File: config.mk
export PLATFORM = ihp-sg13g2
export DESIGN_NAME = div_ctrl_flat
export DESIGN_NICKNAME = d
export VERILOG_FILES = /design/src/rtl/div_if.sv /design/src/rtl/div_ctrl.sv /design/src/flat_wrapper.sv
export SDC_FILE = /design/constraint.sdc
export NUM_CORES = 1
export LEC_CHECK = 0
export ABC_AREA = 1
export BUFFER_PORTS_ARGS = -buffer_cell sg13g2_buf_2
export CAP_MARGIN = 20
export CORE_ASPECT_RATIO = 1.4
export CORE_MARGIN = 17
export CORE_UTILIZATION = 56
export CTS_CLUSTER_SIZE = 4
export DETAILED_ROUTE_END_ITERATION = 6
export PLACE_DENSITY = 0.76
export SLEW_MARGIN = 20
export SYNTH_ARGS = -nofsm -noshare
export SYNTH_HDL_FRONTEND = slang
export SYNTH_SLANG_ARGS = --single-unit
File: constraint.sdc
create_clock -name clk -period 11.1 [get_ports clk]
set_input_delay 2.22 -clock clk [delete_from_list [all_inputs] [get_ports clk]]
set_output_delay 2.22 -clock clk [all_outputs]
set_load 0.01 [all_outputs]
File: src/rtl/div_if.sv
// div_if: request/response bundle between the pipeline and the iterative divider
interface div_if #(parameter int XLEN = 64);
  logic            start_i;
  logic            signed_i;
  logic            word_i;
  logic            rem_i;
  logic            cancel_i;
  logic [XLEN-1:0] dividend_i;
  logic [XLEN-1:0] divisor_i;
  logic [XLEN-1:0] result_o;
  logic            ready_o;
  logic            busy_o;
  logic            stallreq_o;
  modport master (
    output start_i, signed_i, word_i, rem_i, cancel_i, dividend_i, divisor_i,
    input  result_o, ready_o, busy_o, stallreq_o
  );
  modport slave (
    input  start_i, signed_i, word_i, rem_i, cancel_i, dividend_i, divisor_i,
    output result_o, ready_o, busy_o, stallreq_o
  );
endinterface

File: src/rtl/div_ctrl.sv
// div_ctrl: restoring radix-2 divider for div/divu/rem/remu and their W forms, one quotient bit per cycle
module div_ctrl #(parameter int XLEN = 64) (
  input logic clk,
  input logic rst,
  div_if.slave d
);
  typedef enum logic [1:0] {IDLE, CALC, FIX, DONE} state_e;
  state_e state_q, state_d;
  logic [XLEN-1:0] q_q, q_d, acc_q, acc_d, b_q, b_d, result_q, result_d;
  logic [5:0] cnt_q, cnt_d;
  logic word_q, word_d, rsel_q, rsel_d, negq_q, negq_d, negr_q, negr_d;
  logic [XLEN-1:0] a_ext, b_ext, a_mag, b_mag, spec_sel, q_fix, r_fix;
  logic [XLEN:0] sh, sub;
  logic a_neg, b_neg, div_zero, ovf, ge, last;
  function automatic logic [XLEN-1:0] fmt(input logic w, input logic [XLEN-1:0] v);
    return w ? {{32{v[31]}}, v[31:0]} : v;
  endfunction
  always_comb begin
    a_ext = d.word_i ? {{32{d.signed_i & d.dividend_i[31]}}, d.dividend_i[31:0]} : d.dividend_i;
    b_ext = d.word_i ? {{32{d.signed_i & d.divisor_i[31]}}, d.divisor_i[31:0]} : d.divisor_i;
    a_neg = d.signed_i & a_ext[XLEN-1];
    b_neg = d.signed_i & b_ext[XLEN-1];
    a_mag = a_neg ? -a_ext : a_ext;
    b_mag = b_neg ? -b_ext : b_ext;
    div_zero = b_ext == '0;
    ovf = d.signed_i & (b_ext == '1)
        & (a_ext == (d.word_i ? 64'hFFFF_FFFF_8000_0000 : 64'h8000_0000_0000_0000));
    spec_sel = div_zero ? (d.rem_i ? d.dividend_i : '1) : (d.rem_i ? '0 : d.dividend_i);
    sh = {acc_q, q_q[XLEN-1]};
    sub = sh - {1'b0, b_q};
    ge = sh >= {1'b0, b_q};
    last = cnt_q == (word_q ? 6'd31 : 6'd63);
    q_fix = negq_q ? -q_q : q_q;
    r_fix = negr_q ? -acc_q : acc_q;
  end
  always_comb begin
    state_d = state_q;
    q_d = q_q;
    acc_d = acc_q;
    b_d = b_q;
    cnt_d = cnt_q;
    word_d = word_q;
    rsel_d = rsel_q;
    negq_d = negq_q;
    negr_d = negr_q;
    result_d = result_q;
    case (state_q)
      IDLE: if (d.start_i) begin
        word_d = d.word_i;
        rsel_d = d.rem_i;
        negq_d = a_neg ^ b_neg;
        negr_d = a_neg;
        b_d = b_mag;
        acc_d = '0;
        cnt_d = '0;
        // word operands sit in the top half so 32 shifts leave the quotient in the low half
        q_d = d.word_i ? {a_mag[31:0], 32'b0} : a_mag;
        result_d = (div_zero | ovf) ? fmt(d.word_i, spec_sel) : result_q;
        state_d = (div_zero | ovf) ? DONE : CALC;
      end
      CALC: begin
        acc_d = ge ? sub[XLEN-1:0] : sh[XLEN-1:0];
        q_d = {q_q[XLEN-2:0], ge};
        cnt_d = last ? '0 : cnt_q + 6'd1;
        state_d = last ? FIX : CALC;
      end
      FIX: begin
        result_d = fmt(word_q, rsel_q ? r_fix : q_fix);
        state_d = DONE;
      end
      default: state_d = IDLE;
    endcase
    if (d.cancel_i) begin
      state_d = IDLE;
      cnt_d = '0;
    end
  end
  always_ff @(posedge clk) begin
    if (rst) begin
      state_q <= IDLE;
      q_q <= '0;
      acc_q <= '0;
      b_q <= '0;
      cnt_q <= '0;
      word_q <= 1'b0;
      rsel_q <= 1'b0;
      negq_q <= 1'b0;
      negr_q <= 1'b0;
      result_q <= '0;
    end else begin
      state_q <= state_d;
      q_q <= q_d;
      acc_q <= acc_d;
      b_q <= b_d;
      cnt_q <= cnt_d;
      word_q <= word_d;
      rsel_q <= rsel_d;
      negq_q <= negq_d;
      negr_q <= negr_d;
      result_q <= result_d;
    end
  end
  assign d.result_o = result_q;
  assign d.ready_o = state_q == DONE;
  assign d.busy_o = state_q != IDLE;
  assign d.stallreq_o = !rst & ((state_q == IDLE & d.start_i & !d.cancel_i) | state_q == CALC | state_q == FIX);
endmodule

File: src/flat_wrapper.sv
// flat-port wrapper written by rule: the top's interface ports become plain ports
module div_ctrl_flat 
#(parameter int XLEN = 64)
  (clk, rst, d_start_i, d_signed_i, d_word_i, d_rem_i, d_cancel_i, d_dividend_i, d_divisor_i, d_result_o, d_ready_o, d_busy_o, d_stallreq_o);
  div_if #(.XLEN(XLEN)) d_i ();
  input logic clk;
  input logic rst;
  input wire logic [$bits(d_i.start_i)-1:0] d_start_i;
  input wire logic [$bits(d_i.signed_i)-1:0] d_signed_i;
  input wire logic [$bits(d_i.word_i)-1:0] d_word_i;
  input wire logic [$bits(d_i.rem_i)-1:0] d_rem_i;
  input wire logic [$bits(d_i.cancel_i)-1:0] d_cancel_i;
  input wire logic [$bits(d_i.dividend_i)-1:0] d_dividend_i;
  input wire logic [$bits(d_i.divisor_i)-1:0] d_divisor_i;
  output wire logic [$bits(d_i.result_o)-1:0] d_result_o;
  output wire logic [$bits(d_i.ready_o)-1:0] d_ready_o;
  output wire logic [$bits(d_i.busy_o)-1:0] d_busy_o;
  output wire logic [$bits(d_i.stallreq_o)-1:0] d_stallreq_o;
  assign d_i.start_i = d_start_i;
  assign d_i.signed_i = d_signed_i;
  assign d_i.word_i = d_word_i;
  assign d_i.rem_i = d_rem_i;
  assign d_i.cancel_i = d_cancel_i;
  assign d_i.dividend_i = d_dividend_i;
  assign d_i.divisor_i = d_divisor_i;
  assign d_result_o = d_i.result_o;
  assign d_ready_o = d_i.ready_o;
  assign d_busy_o = d_i.busy_o;
  assign d_stallreq_o = d_i.stallreq_o;
  div_ctrl #(.XLEN(XLEN)) u_core (.clk(clk), .rst(rst), .d(d_i));
endmodule
File: ihp-sg13g2_excerpts/config.mk
# Some lines of ihp-sg13g2/config.mk
# The design's config.mk overrides what is set with ?=.
export DONT_USE_CELLS += \
sg13g2_lgcp_1 \
sg13g2_sighold \
sg13g2_slgcp_1 \
sg13g2_dfrbp_2
export IO_PLACER_V ?= Metal2
export IO_PLACER_H ?= Metal3
export MIN_ROUTING_LAYER    ?= Metal2
export MAX_ROUTING_LAYER    ?= Metal5
File: ihp-sg13g2_excerpts/tech.lef
# Some lines of ihp-sg13g2/lef/sg13g2_tech.lef
LAYER Metal1
  TYPE ROUTING ;
  DIRECTION HORIZONTAL ;
  PITCH 0.42 ;
  WIDTH 0.16 ;
END Metal1
LAYER Metal2
  TYPE ROUTING ;
  DIRECTION VERTICAL ;
  PITCH 0.48 ;
  WIDTH 0.20 ;
END Metal2
LAYER Metal3
  TYPE ROUTING ;
  DIRECTION HORIZONTAL ;
  PITCH 0.42 ;
  WIDTH 0.20 ;
END Metal3
LAYER Metal4
  TYPE ROUTING ;
  DIRECTION VERTICAL ;
  PITCH 0.48 ;
  WIDTH 0.20 ;
END Metal4
LAYER Metal5
  TYPE ROUTING ;
  DIRECTION HORIZONTAL ;
  PITCH 0.42 ;
  WIDTH 0.20 ;
END Metal5
# Some lines of ihp-sg13g2/lef/sg13g2_stdcell.lef
SITE CoreSite
  CLASS CORE ;
  SIZE 0.48 BY 3.78 ;
END CoreSite
File: ihp-sg13g2_excerpts/setRC.tcl
# Some lines of ihp-sg13g2/setRC.tcl
# kohm/um and pF/um, for estimates until the routed wires are extracted.
set_layer_rc -layer Metal2 -resistance 2.53519E-03 -capacitance 1.69121E-04
set_layer_rc -layer Metal3 -resistance 1.54329E-03 -capacitance 1.82832E-04
set_layer_rc -layer Metal4 -resistance 6.31424E-04 -capacitance 1.66454E-04
set_layer_rc -layer Metal5 -resistance 6.84051E-04 -capacitance 8.57431E-05
set_wire_rc -signal -resistance 2.07259E-03 -capacitance 1.73072E-04
set_wire_rc -clock -resistance 2.48603E-03 -capacitance 1.44812E-04
File: ihp-sg13g2_excerpts/cells.lib
/* An excerpt, not the whole library; the values are those that the flow read. Cells: for some kinds
   of gate, the type with the most instances after synthesis of the first run. Some cells of the
   worst setup path after synthesis of the first run are included. Delay tables are given for some
   arcs of that path. The other tables are samples, cut to their first index points. Everything else
   is left out. */
/* ihp-sg13g2/lib/sg13g2_stdcell_typ_1p20V_25C.lib */
library (sg13g2_stdcell_typ_1p20V_25C) {
  delay_model : table_lookup;
  capacitive_load_unit (1,pf);
  leakage_power_unit : "1pW";
  time_unit : "1ns";
  voltage_unit : "1V";
  nom_temperature : 25;
  nom_voltage : 1.2;
  operating_conditions (sg13g2_stdcell_typ_1p20V_25C) {
    process : 1;
    temperature : 25;
    voltage : 1.2;
  }
  power_lut_template (POWER_7x7ds1) {
    variable_1 : input_transition_time;
    variable_2 : total_output_net_capacitance;
  }
  lu_table_template (TIMING_DELAY_7x7ds1) {
    variable_1 : input_net_transition;
    variable_2 : total_output_net_capacitance;
  }
  cell (sg13g2_a21oi_1) {
    area : 9.072;
    cell_leakage_power : 114.477;
    pin (Y) {
      direction : "output";
      function : "!((A1*A2)+B1)";
      internal_power () {
        related_pin : "B1";
        rise_power (POWER_7x7ds1) {
          index_1 ("0.0186, 0.0966, 0.174");
          index_2 ("0.001, 0.0234, 0.039");
          values ( \
            "0.00220478, 0.00264468, 0.0026041", \
            "0.00214634, 0.00240001, 0.00244723", \
            "0.00229774, 0.00232475, 0.00238325" \
          );
        }
      }
    }
    pin (A1) {
      direction : "input";
      capacitance : 0.00301392;
    }
    pin (A2) {
      direction : "input";
      capacitance : 0.00304949;
    }
    pin (B1) {
      direction : "input";
      capacitance : 0.00287829;
    }
  }
  cell (sg13g2_nand2_1) {
    area : 7.2576;
    cell_leakage_power : 81.2456;
    pin (Y) {
      direction : "output";
      function : "!(A*B)";
    }
    pin (A) {
      direction : "input";
      capacitance : 0.00288593;
    }
    pin (B) {
      direction : "input";
      capacitance : 0.00297812;
    }
  }
  cell (sg13g2_nor3_2) {
    area : 16.3296;
    pin (Y) {
      direction : "output";
      function : "!(A+B+C)";
      timing () {
        related_pin : "C";
        timing_sense : negative_unate;
        timing_type : combinational;
        cell_rise (TIMING_DELAY_7x7ds1) {
          index_1 ("0.0186, 0.0966, 0.174, 0.3294, 0.6408, 1.263, 2.5074");
          index_2 ("0.001, 0.0468, 0.078, 0.1296, 0.216, 0.36, 0.6");
          values ( \
            "0.0462979, 0.253526, 0.390759, 0.617562, 0.997037, 1.62928, 2.68308", \
            "0.0695274, 0.282839, 0.420789, 0.648393, 1.02916, 1.66096, 2.71514", \
            "0.0837911, 0.313448, 0.451341, 0.678827, 1.05892, 1.69223, 2.74592", \
            "0.103388, 0.372808, 0.514885, 0.74282, 1.1224, 1.75539, 2.80949", \
            "0.131708, 0.469908, 0.631673, 0.872589, 1.25616, 1.88833, 2.94145", \
            "0.171893, 0.606864, 0.806901, 1.08925, 1.50625, 2.1514, 3.20189", \
            "0.229713, 0.794729, 1.05377, 1.40776, 1.91268, 2.63493, 3.73142" \
          );
        }
      }
    }
    pin (A) {
      direction : "input";
      capacitance : 0.00575969;
    }
    pin (B) {
      direction : "input";
      capacitance : 0.0057518;
    }
    pin (C) {
      direction : "input";
      capacitance : 0.00557185;
    }
  }
  cell (sg13g2_o21ai_1) {
    area : 9.072;
    cell_leakage_power : 126.64;
    pin (Y) {
      direction : "output";
      function : "!((A1+A2)*B1)";
      timing () {
        related_pin : "A2";
        timing_sense : negative_unate;
        timing_type : combinational;
        cell_fall (TIMING_DELAY_7x7ds1) {
          index_1 ("0.0186, 0.0966, 0.174, 0.3294, 0.6408, 1.263, 2.5074");
          index_2 ("0.001, 0.0234, 0.039, 0.0648, 0.108, 0.18, 0.3");
          values ( \
            "0.0393224, 0.133673, 0.19786, 0.304057, 0.481726, 0.777599, 1.27088", \
            "0.0625656, 0.168741, 0.233757, 0.340186, 0.518086, 0.81456, 1.30742", \
            "0.0752713, 0.197652, 0.26575, 0.373535, 0.551716, 0.848064, 1.34173", \
            "0.0903018, 0.244209, 0.320506, 0.435625, 0.617644, 0.914489, 1.40805", \
            "0.105905, 0.314431, 0.408094, 0.540585, 0.739224, 1.04678, 1.54334", \
            "0.119384, 0.412472, 0.536391, 0.703169, 0.938571, 1.28172, 1.80436", \
            "0.127418, 0.532428, 0.707497, 0.935265, 1.23622, 1.65535, 2.25106" \
          );
        }
      }
    }
    pin (A1) {
      direction : "input";
      capacitance : 0.00337155;
    }
    pin (A2) {
      direction : "input";
      capacitance : 0.0033406;
    }
    pin (B1) {
      direction : "input";
      capacitance : 0.00320963;
    }
  }
}
== Use of the excerpt's cells after synthesis of the first run ==
{| class="wikitable"
|+ Cells by type
! cell type !! count !! area of all instances (µm²)
|-
| a21oi_1 || 669 || 6069.2
|-
| nand2_1 || 585 || 4245.7
|-
| o21ai_1 || 472 || 4282.0
|-
| nor3_2 || 14 || 228.6
|-
| other types (32) || 2146 || 29394.8
|-
| all cells || 3886 || 44220.2
|}

== Cell delays on the worst setup path before layout of the first run ==
Ideal clock, no wire load.

* Path type: input port to flip-flop
* Arrival at the input port: 2.2200 ns

{| class="wikitable"
|+ Arcs
! cell type !! timing arc !! edges !! input transition (ns) !! fanout !! load (pF) !! arc delay (ns)
|-
| inv_1 || A to Y || fall to rise || 0.0000 || 2 || 0.0088 || 0.0364
|-
| nand4_1 || D to Y || rise to fall || 0.0399 || 2 || 0.0083 || 0.1484
|-
| nor2_2 || B to Y || fall to rise || 0.1279 || 2 || 0.0062 || 0.0763
|-
| nand2b_1 || B to Y || rise to fall || 0.0623 || 2 || 0.0083 || 0.0840
|-
| nor2_2 || B to Y || fall to rise || 0.0652 || 3 || 0.0089 || 0.0702
|-
| nand3_1 || A to Y || rise to fall || 0.0620 || 2 || 0.0057 || 0.0880
|-
| nor2_1 || B to Y || fall to rise || 0.0776 || 2 || 0.0087 || 0.1014
|-
| nand2_2 || A to Y || rise to fall || 0.0979 || 2 || 0.0083 || 0.0682
|-
| nor2_2 || B to Y || fall to rise || 0.0507 || 3 || 0.0089 || 0.0655
|-
| nand3_1 || A to Y || rise to fall || 0.0596 || 2 || 0.0057 || 0.0871
|-
| nor2_1 || B to Y || fall to rise || 0.0773 || 2 || 0.0059 || 0.0838
|-
| nand2_1 || A to Y || rise to fall || 0.0770 || 2 || 0.0083 || 0.0824
|-
| [... 18 more ...] || n/a || n/a || n/a || n/a || n/a || n/a
|-
| nand2_2 || A to Y || rise to fall || 0.0675 || 3 || 0.0111 || 0.0658
|-
| nor3_2 || C to Y || fall to rise || 0.0530 || 4 || 0.0121 || 0.1073
|-
| nand2_1 || A to Y || rise to fall || 0.1166 || 1 || 0.0036 || 0.0697
|-
| buf_4 || A to X || fall to fall || 0.0504 || 9 || 0.0253 || 0.0946
|-
| nand3_1 || A to Y || fall to rise || 0.0350 || 2 || 0.0055 || 0.0441
|-
| nand2_1 || A to Y || rise to fall || 0.0542 || 1 || 0.0036 || 0.0522
|-
| buf_4 || A to X || fall to fall || 0.0396 || 10 || 0.0395 || 0.0993
|-
| inv_4 || A to Y || fall to rise || 0.0449 || 2 || 0.0212 || 0.0384
|-
| buf_16 || A to X || rise to rise || 0.0335 || 10 || 0.0622 || 0.0753
|-
| buf_8 || A to X || rise to rise || 0.0300 || 10 || 0.0353 || 0.0748
|-
| o21ai_1 || A2 to Y || rise to fall || 0.0314 || 1 || 0.0055 || 0.0625
|-
| a21oi_2 || B1 to Y || fall to rise || 0.0650 || 1 || 0.0014 || 0.0569
|}

* Data arrival time: 5.4388 ns
* Required time: 10.9778 ns
* Slack: 5.5389 ns

==> results.ini, run 1 <==
[run_status]
status=finished with violations
violations=max-fanout violations

[detailed_routing]
drt_iter0_drc=2363
ant_nets=0
metal3_wirelength_mm=52.6
remaining_drc_errors=0
routed-wl-metal4_mm=11.0
wire_per_inst_um=26.5
dr.pass1.iters=5
wl_metal2_mm=53.2
vias=27400
wirelength_mm=117
viasPerCell=6.22

[setup_path]
setup.worst_path.class=primary input to flop
crit_slowest_cell=nand2_1
crit_required_ns=11.29
cp_slowest_stage_delay_ns=0.31
startpoint_type=primary input
cp.arrival_ns=7.48
crit_path_end_kind=flop
crit_fanout=8
cp_common_cell=nor2_2
worstRegToRegCells=50

[final_layout]
multi_input_area_um2=26000
area_delta_synth_final_pct=17.1
regArea_um2=13100
design_area_um2=51800
final_nets=4533
final_common_cell=a21oi_1
fill_cells=4271
drive_above_1_share_pct=9.32
mostFrequentLayoutCells=a21oi_1, nand2_1, o21ai_1
antenna_cells=0

[sta]
finalWorstSetupSlack_ns=3.81
tightest_slew_ns=0.797
fmax_mhz=137
final_hold_viol_count=0
clock_skew_ns=0.00964
finalSetupTns_ns=0
final.period_utilization_pct=65.7
max-slew-margin-rel_pct=68.2
period_minus_slack_ns=7.29
slew_violations=0
drv_fanout=1
whs_ns=0.304
rsz0062_at_grt=no
setup_viol=0

[grt]
antenna_found_initial=0
grt_overflow=0
grt_pass1_vias=25700
grt_usage_pct=15.1
grt_max_degree=17
grt_pass1_wl_mm=175

[clocking]
cts.clk_slew.worst_paths_ns=0.02
cts_buffers=84
cts_max_level=4
cts_setup_buffers=0
clk_latency_ns=0.32
cts_sinks=268
clockBufferDepth=3
clockRootBuffer=buf_16
cts_resized=0
ctsHoldBuffers=0
cts_tree=built

[min_path]
hold_path_class=flop to flop
whs_path_depth=2

[power]
power_density_nw_per_um2=70.0
leakagePower_nw=1900
fin_total_pwr_mw=3.62
peakVddDrop_mv=1.97

[synth]
yosysTopAreaCell=dfrbpq_1
netlist_instances=3886
synth_warnings=1
avgSynthCellArea_um2=11.4
yosys-top-cells-area=dfrbpq_1, a21oi_1, o21ai_1
synth_seq_cells=268
synth_cell_types=36
yosysSeqAreaShare_pct=29.7
netlist_area_um2=44200
netlist.area_leader.share_pct=29.7
ys.flop_type=dfrbpq_1

[die]
die_h_um=367
design.die.area_um2=99500
start_util_pct=56.7
fp.dieW_um=272
fp-row-count=87
core_area_um2=78000
ios=202
n_tap_cell=0

[placement]
place_ws_ns=3.65
numPortBuffers=201
place_area_um2=47400
hpwl_mm=95.7
gp_routability_congestion=0.569

[flow_run]
maxCapViolCount=0

synthesized netlist by cell type (2+ instances only):
cell type	count
a21o_1	16
a21oi_1	669
a21oi_2	10
a221oi_1	21
a22oi_1	57
and2_1	13
buf_1	299
buf_2	25
buf_4	11
buf_8	8
dfrbpq_1	268
inv_1	404
inv_2	11
inv_4	2
nand2_1	585
nand2_2	40
nand2b_1	69
nand2b_2	2
nand3_1	173
nand3b_1	42
nand4_1	31
nor2_1	350
nor2_2	33
nor2b_1	21
nor3_1	42
nor3_2	14
nor4_1	15
o21ai_1	472
or2_1	2
xnor2_1	136
xor2_1	40
registers in the layout, indices dropped and copies added, names as in the netlist:
name	cells
u_core.acc_q	64
u_core.b_q	64
u_core.cnt_q	6
u_core.d.result_o	64
u_core.negq_q	1
u_core.negr_q	1
u_core.q_q	64
u_core.rsel_q	1
u_core.state_q	2
u_core.word_q	1
critical path: cells and delay by family:
family | cells | cell delay [ns]
compound gates | 2 | 0.18
simple gates | 32 | 3.74
buf+inv | 10 | 1.31
routing by layer:
| metal | GRT usage [%] | share of wire [%] |
|---|---|---|
| Metal4 | 1.77 | 9.4 |
| Metal3 | 24.4 | 45 |
| Metal2 | 35.4 | 45 |
| Metal5 | 0 | 0.19 |
final cells by class:
cell class | count | area share, %
Clock buffer | 97 | 8.50
Inverter | 417 | 4.44
Multi-Input combinational cell | 2856 | 50.2
Sequential cell | 268 | 25.4
Tie cell | 268 | 3.76
Timing Repair Buffer | 503 | 7.75
power by group:
part	internal [mW]	total, mW	switching [mW]
clock	1.26	1.71	0.448
combinational	0.168	0.502	0.334
sequential	1.38	1.41	0.0328
total	2.81	3.62	0.815
through the flow:
step / cells / util (%)
finish: 4409 / 66.4
global route: 4409 / 66.4
CTS: 4409 / 66.4
detailed placement: 4312 / 60.8
global placement: 4312 / 60.8
floorplan: 4153 / -
final timing paths:
path / to / startpoint / slack [ns]
min reg2reg: u_core.cnt_q[3] / u_core.cnt_q[3] / 0.30
max: u_core.d.result_o[24] / d_divisor_i[3] / 3.81
max reg2reg: u_core.acc_q[18] / u_core.q_q[63] / 6.40
min: u_core.cnt_q[3] / u_core.cnt_q[3] / 0.30
cell families after synthesis:
family	Yosys count	share of synthesized area, %
AO/OA/AOI/OAI	1245	26.3
flip-flops	268	29.7
other	1	0.0164
AND/OR/NAND/NOR	1435	26.7
XOR/XNOR	176	5.78
buffers and inverters	761	11.5
Power figures use the tool's default switching activity.
==> inputs of run 2 (changes only) <==
Settings changed: ABC_AREA 1 to 0, PLACE_DENSITY 0.76 to 0.75.
Clock period 11.1 ns to 7.5 ns, I/O delays scaled along.
==> results.ini, run 2 <==
[min_path]
hold_path_class=flop to flop

[final_layout]
fill_cells=4369
mostFrequentLayoutCells=o21ai_1, nor2_1, nand2_1
fin_util_pct=64.3
antenna_cells=0
drive_above_1_share_pct=7.68
area_delta_synth_final_pct=13.4
final_common_cell=o21ai_1
final_nets=4145

[detailed_routing]
ant_nets=0
vias=25900
dr.pass1.iters=5
wirelength_mm=111
wire_per_inst_um=27.5
remaining_drc_errors=0
routed-wl-metal4_mm=9.65
wl_metal2_mm=53.5
drt_iter0_drc=1936
viasPerCell=6.44
metal3_wirelength_mm=47.1

[power]
power_density_nw_per_um2=99.8
leakagePower_nw=2040
peakVddDrop_mv=8.10

[synth]
synth_seq_cells=268
yosysSeqAreaShare_pct=29.1
yosys-top-cells-area=dfrbpq_1, o21ai_1, buf_1
netlist_area_um2=45200
ys.flop_type=dfrbpq_1
synth_warnings=1
netlist.area_leader.share_pct=29.1
netlist_instances=3700
synth.top_cells.by_count=buf_1, o21ai_1, nor2_1, nand2_1, a21oi_1
yosysTopAreaCell=dfrbpq_1
avgSynthCellArea_um2=12.2
synth_cell_types=35
yosysMostFrequentCell=buf_1

[setup_path]
startpoint_type=primary input
setup.worst_path.class=primary input to flop
reg2reg_slack_ns=3.45
cp.arrival_ns=5.08
crit_fanout=8
crit_path_end_kind=flop
crit_required_ns=7.68

[sta]
fmax_mhz=204
rsz0062_at_grt=no
final_hold_viol_count=0
finalSetupTns_ns=0
setup_viol=0
final.period_utilization_pct=65.4
drv_fanout=1
max-slew-margin-rel_pct=80.3
slew_violations=0
clock_skew_ns=0.00943
tightest_slew_ns=0.493
period_minus_slack_ns=4.91

[clocking]
cts.clk_slew.worst_paths_ns=0.02
cts_sinks=268
cts_tree=built
cts_buffers=84
ctsHoldBuffers=0
cts_resized=0
cts_setup_buffers=0
clk_latency_ns=0.32
clockBufferDepth=3
cts_max_level=4
clockRootBuffer=buf_16

[grt]
grt_overflow=0
grt_pass1_wl_mm=168
grt_pass1_vias=24600
antenna_found_initial=0
grt_max_degree=17
grt_usage_pct=13.9

[die]
fp-row-count=88
n_tap_cell=0
ios=202
design.die.area_um2=101000
fp.dieW_um=274
core_area_um2=79700
start_util_pct=56.7
die_h_um=370

[placement]
gp_routability_congestion=0.566
hpwl_mm=88.3
numPortBuffers=201

[flow_run]
maxCapViolCount=0

[run_status]
status=finished with violations
violations=max-fanout violations

-- run 2: layout make-up --
cell class / instances / area [um2] / share of cell area (%)
multi-input combinational: 2717 / 26900 / 52.4
sequential: 268 / 13100 / 25.6
clock buffer: 97 / 4400 / 8.58
timing repair buffer: 499 / 3990 / 7.78
tie: 268 / 1950 / 3.79
inverter: 172 / 936 / 1.83
-- run 2: critical path, stage by stage --
cell and delay [ns]:
buf_2 0.09, nor4_1 0.26, and4_1 0.23, nand2b_1 0.09, or3_1 0.18, nor4_2 0.21
nand3_1 0.26, nor2_1 0.18, nand2b_1 0.25, nor3_2 0.22, buf_1 0.22, buf_1 0.21
buf_1 0.17, buf_1 0.16, buf_1 0.19, buf_1 0.19, buf_1 0.15, a21oi_1 0.08
or3_1 0.14, a221oi_1 0.12
-- run 2: cells by family (layout without fill, tap and decap cells) --
family | Yosys count | after routing | share of synthesized area (%)
DFF | 268 | 268 | 29.1
muxes | 4 | 4 | 0.161
AOI/OAI and AO/OA | 998 | 998 | 22.0
buffers and inverters | 714 | 768 | 11.5
and+or+nand+nor | 1346 | 1346 | 25.4
xor gates and xnor gates | 369 | 369 | 11.9
other | 1 | 268 | 0.0161
-- run 2: through the flow --
stage | total power [mW] | hold WS, ns | area, um2 | setup WS, ns | cells
6_report | 5.11 | 0.280 | 51300 | 2.59 | 4021
5_1_grt | 5.24 | 0.298 | 51300 | 2.30 | 4021
4_1_cts | 5.10 | 0.284 | 51300 | 2.58 | 4021
3_5_place_dp | 2.58 | 0.279 | 46900 | 2.21 | 3924
3_3_place_gp | 2.58 | 0.274 | 46900 | 2.29 | 3924
2_1_floorplan | 2.45 | 0.271 | 47100 | 3.61 | 3967
-- run 2: routing by layer --
metal | vias up | GRT usage, % | share of wire, %
Metal1 | 12900 | - | -
Metal2 | 11900 | 34.6 | 48
Metal3 | 1109 | 21.2 | 43
Metal4 | 26 | 1.43 | 8.7
Metal5 | - | 0.144 | 0.37
-- run 2: report_power, final --
part	internal, mW	switching [mW]	total [mW]
registers	2.00	0.0547	2.06
clock network	1.87	0.657	2.53
logic	0.192	0.336	0.528
total	4.07	1.05	5.11
-- run 2: path summary, 6_finish.rpt --
path / from / cells past startpoint / end
max: d_divisor_i[0] / 20 / u_core.d.result_o[4]
min: u_core.d.result_o[45] / 2 / u_core.d.result_o[45]
max reg2reg: u_core.q_q[63] / 19 / u_core.acc_q[1]
min reg2reg: u_core.d.result_o[45] / 2 / u_core.d.result_o[45]
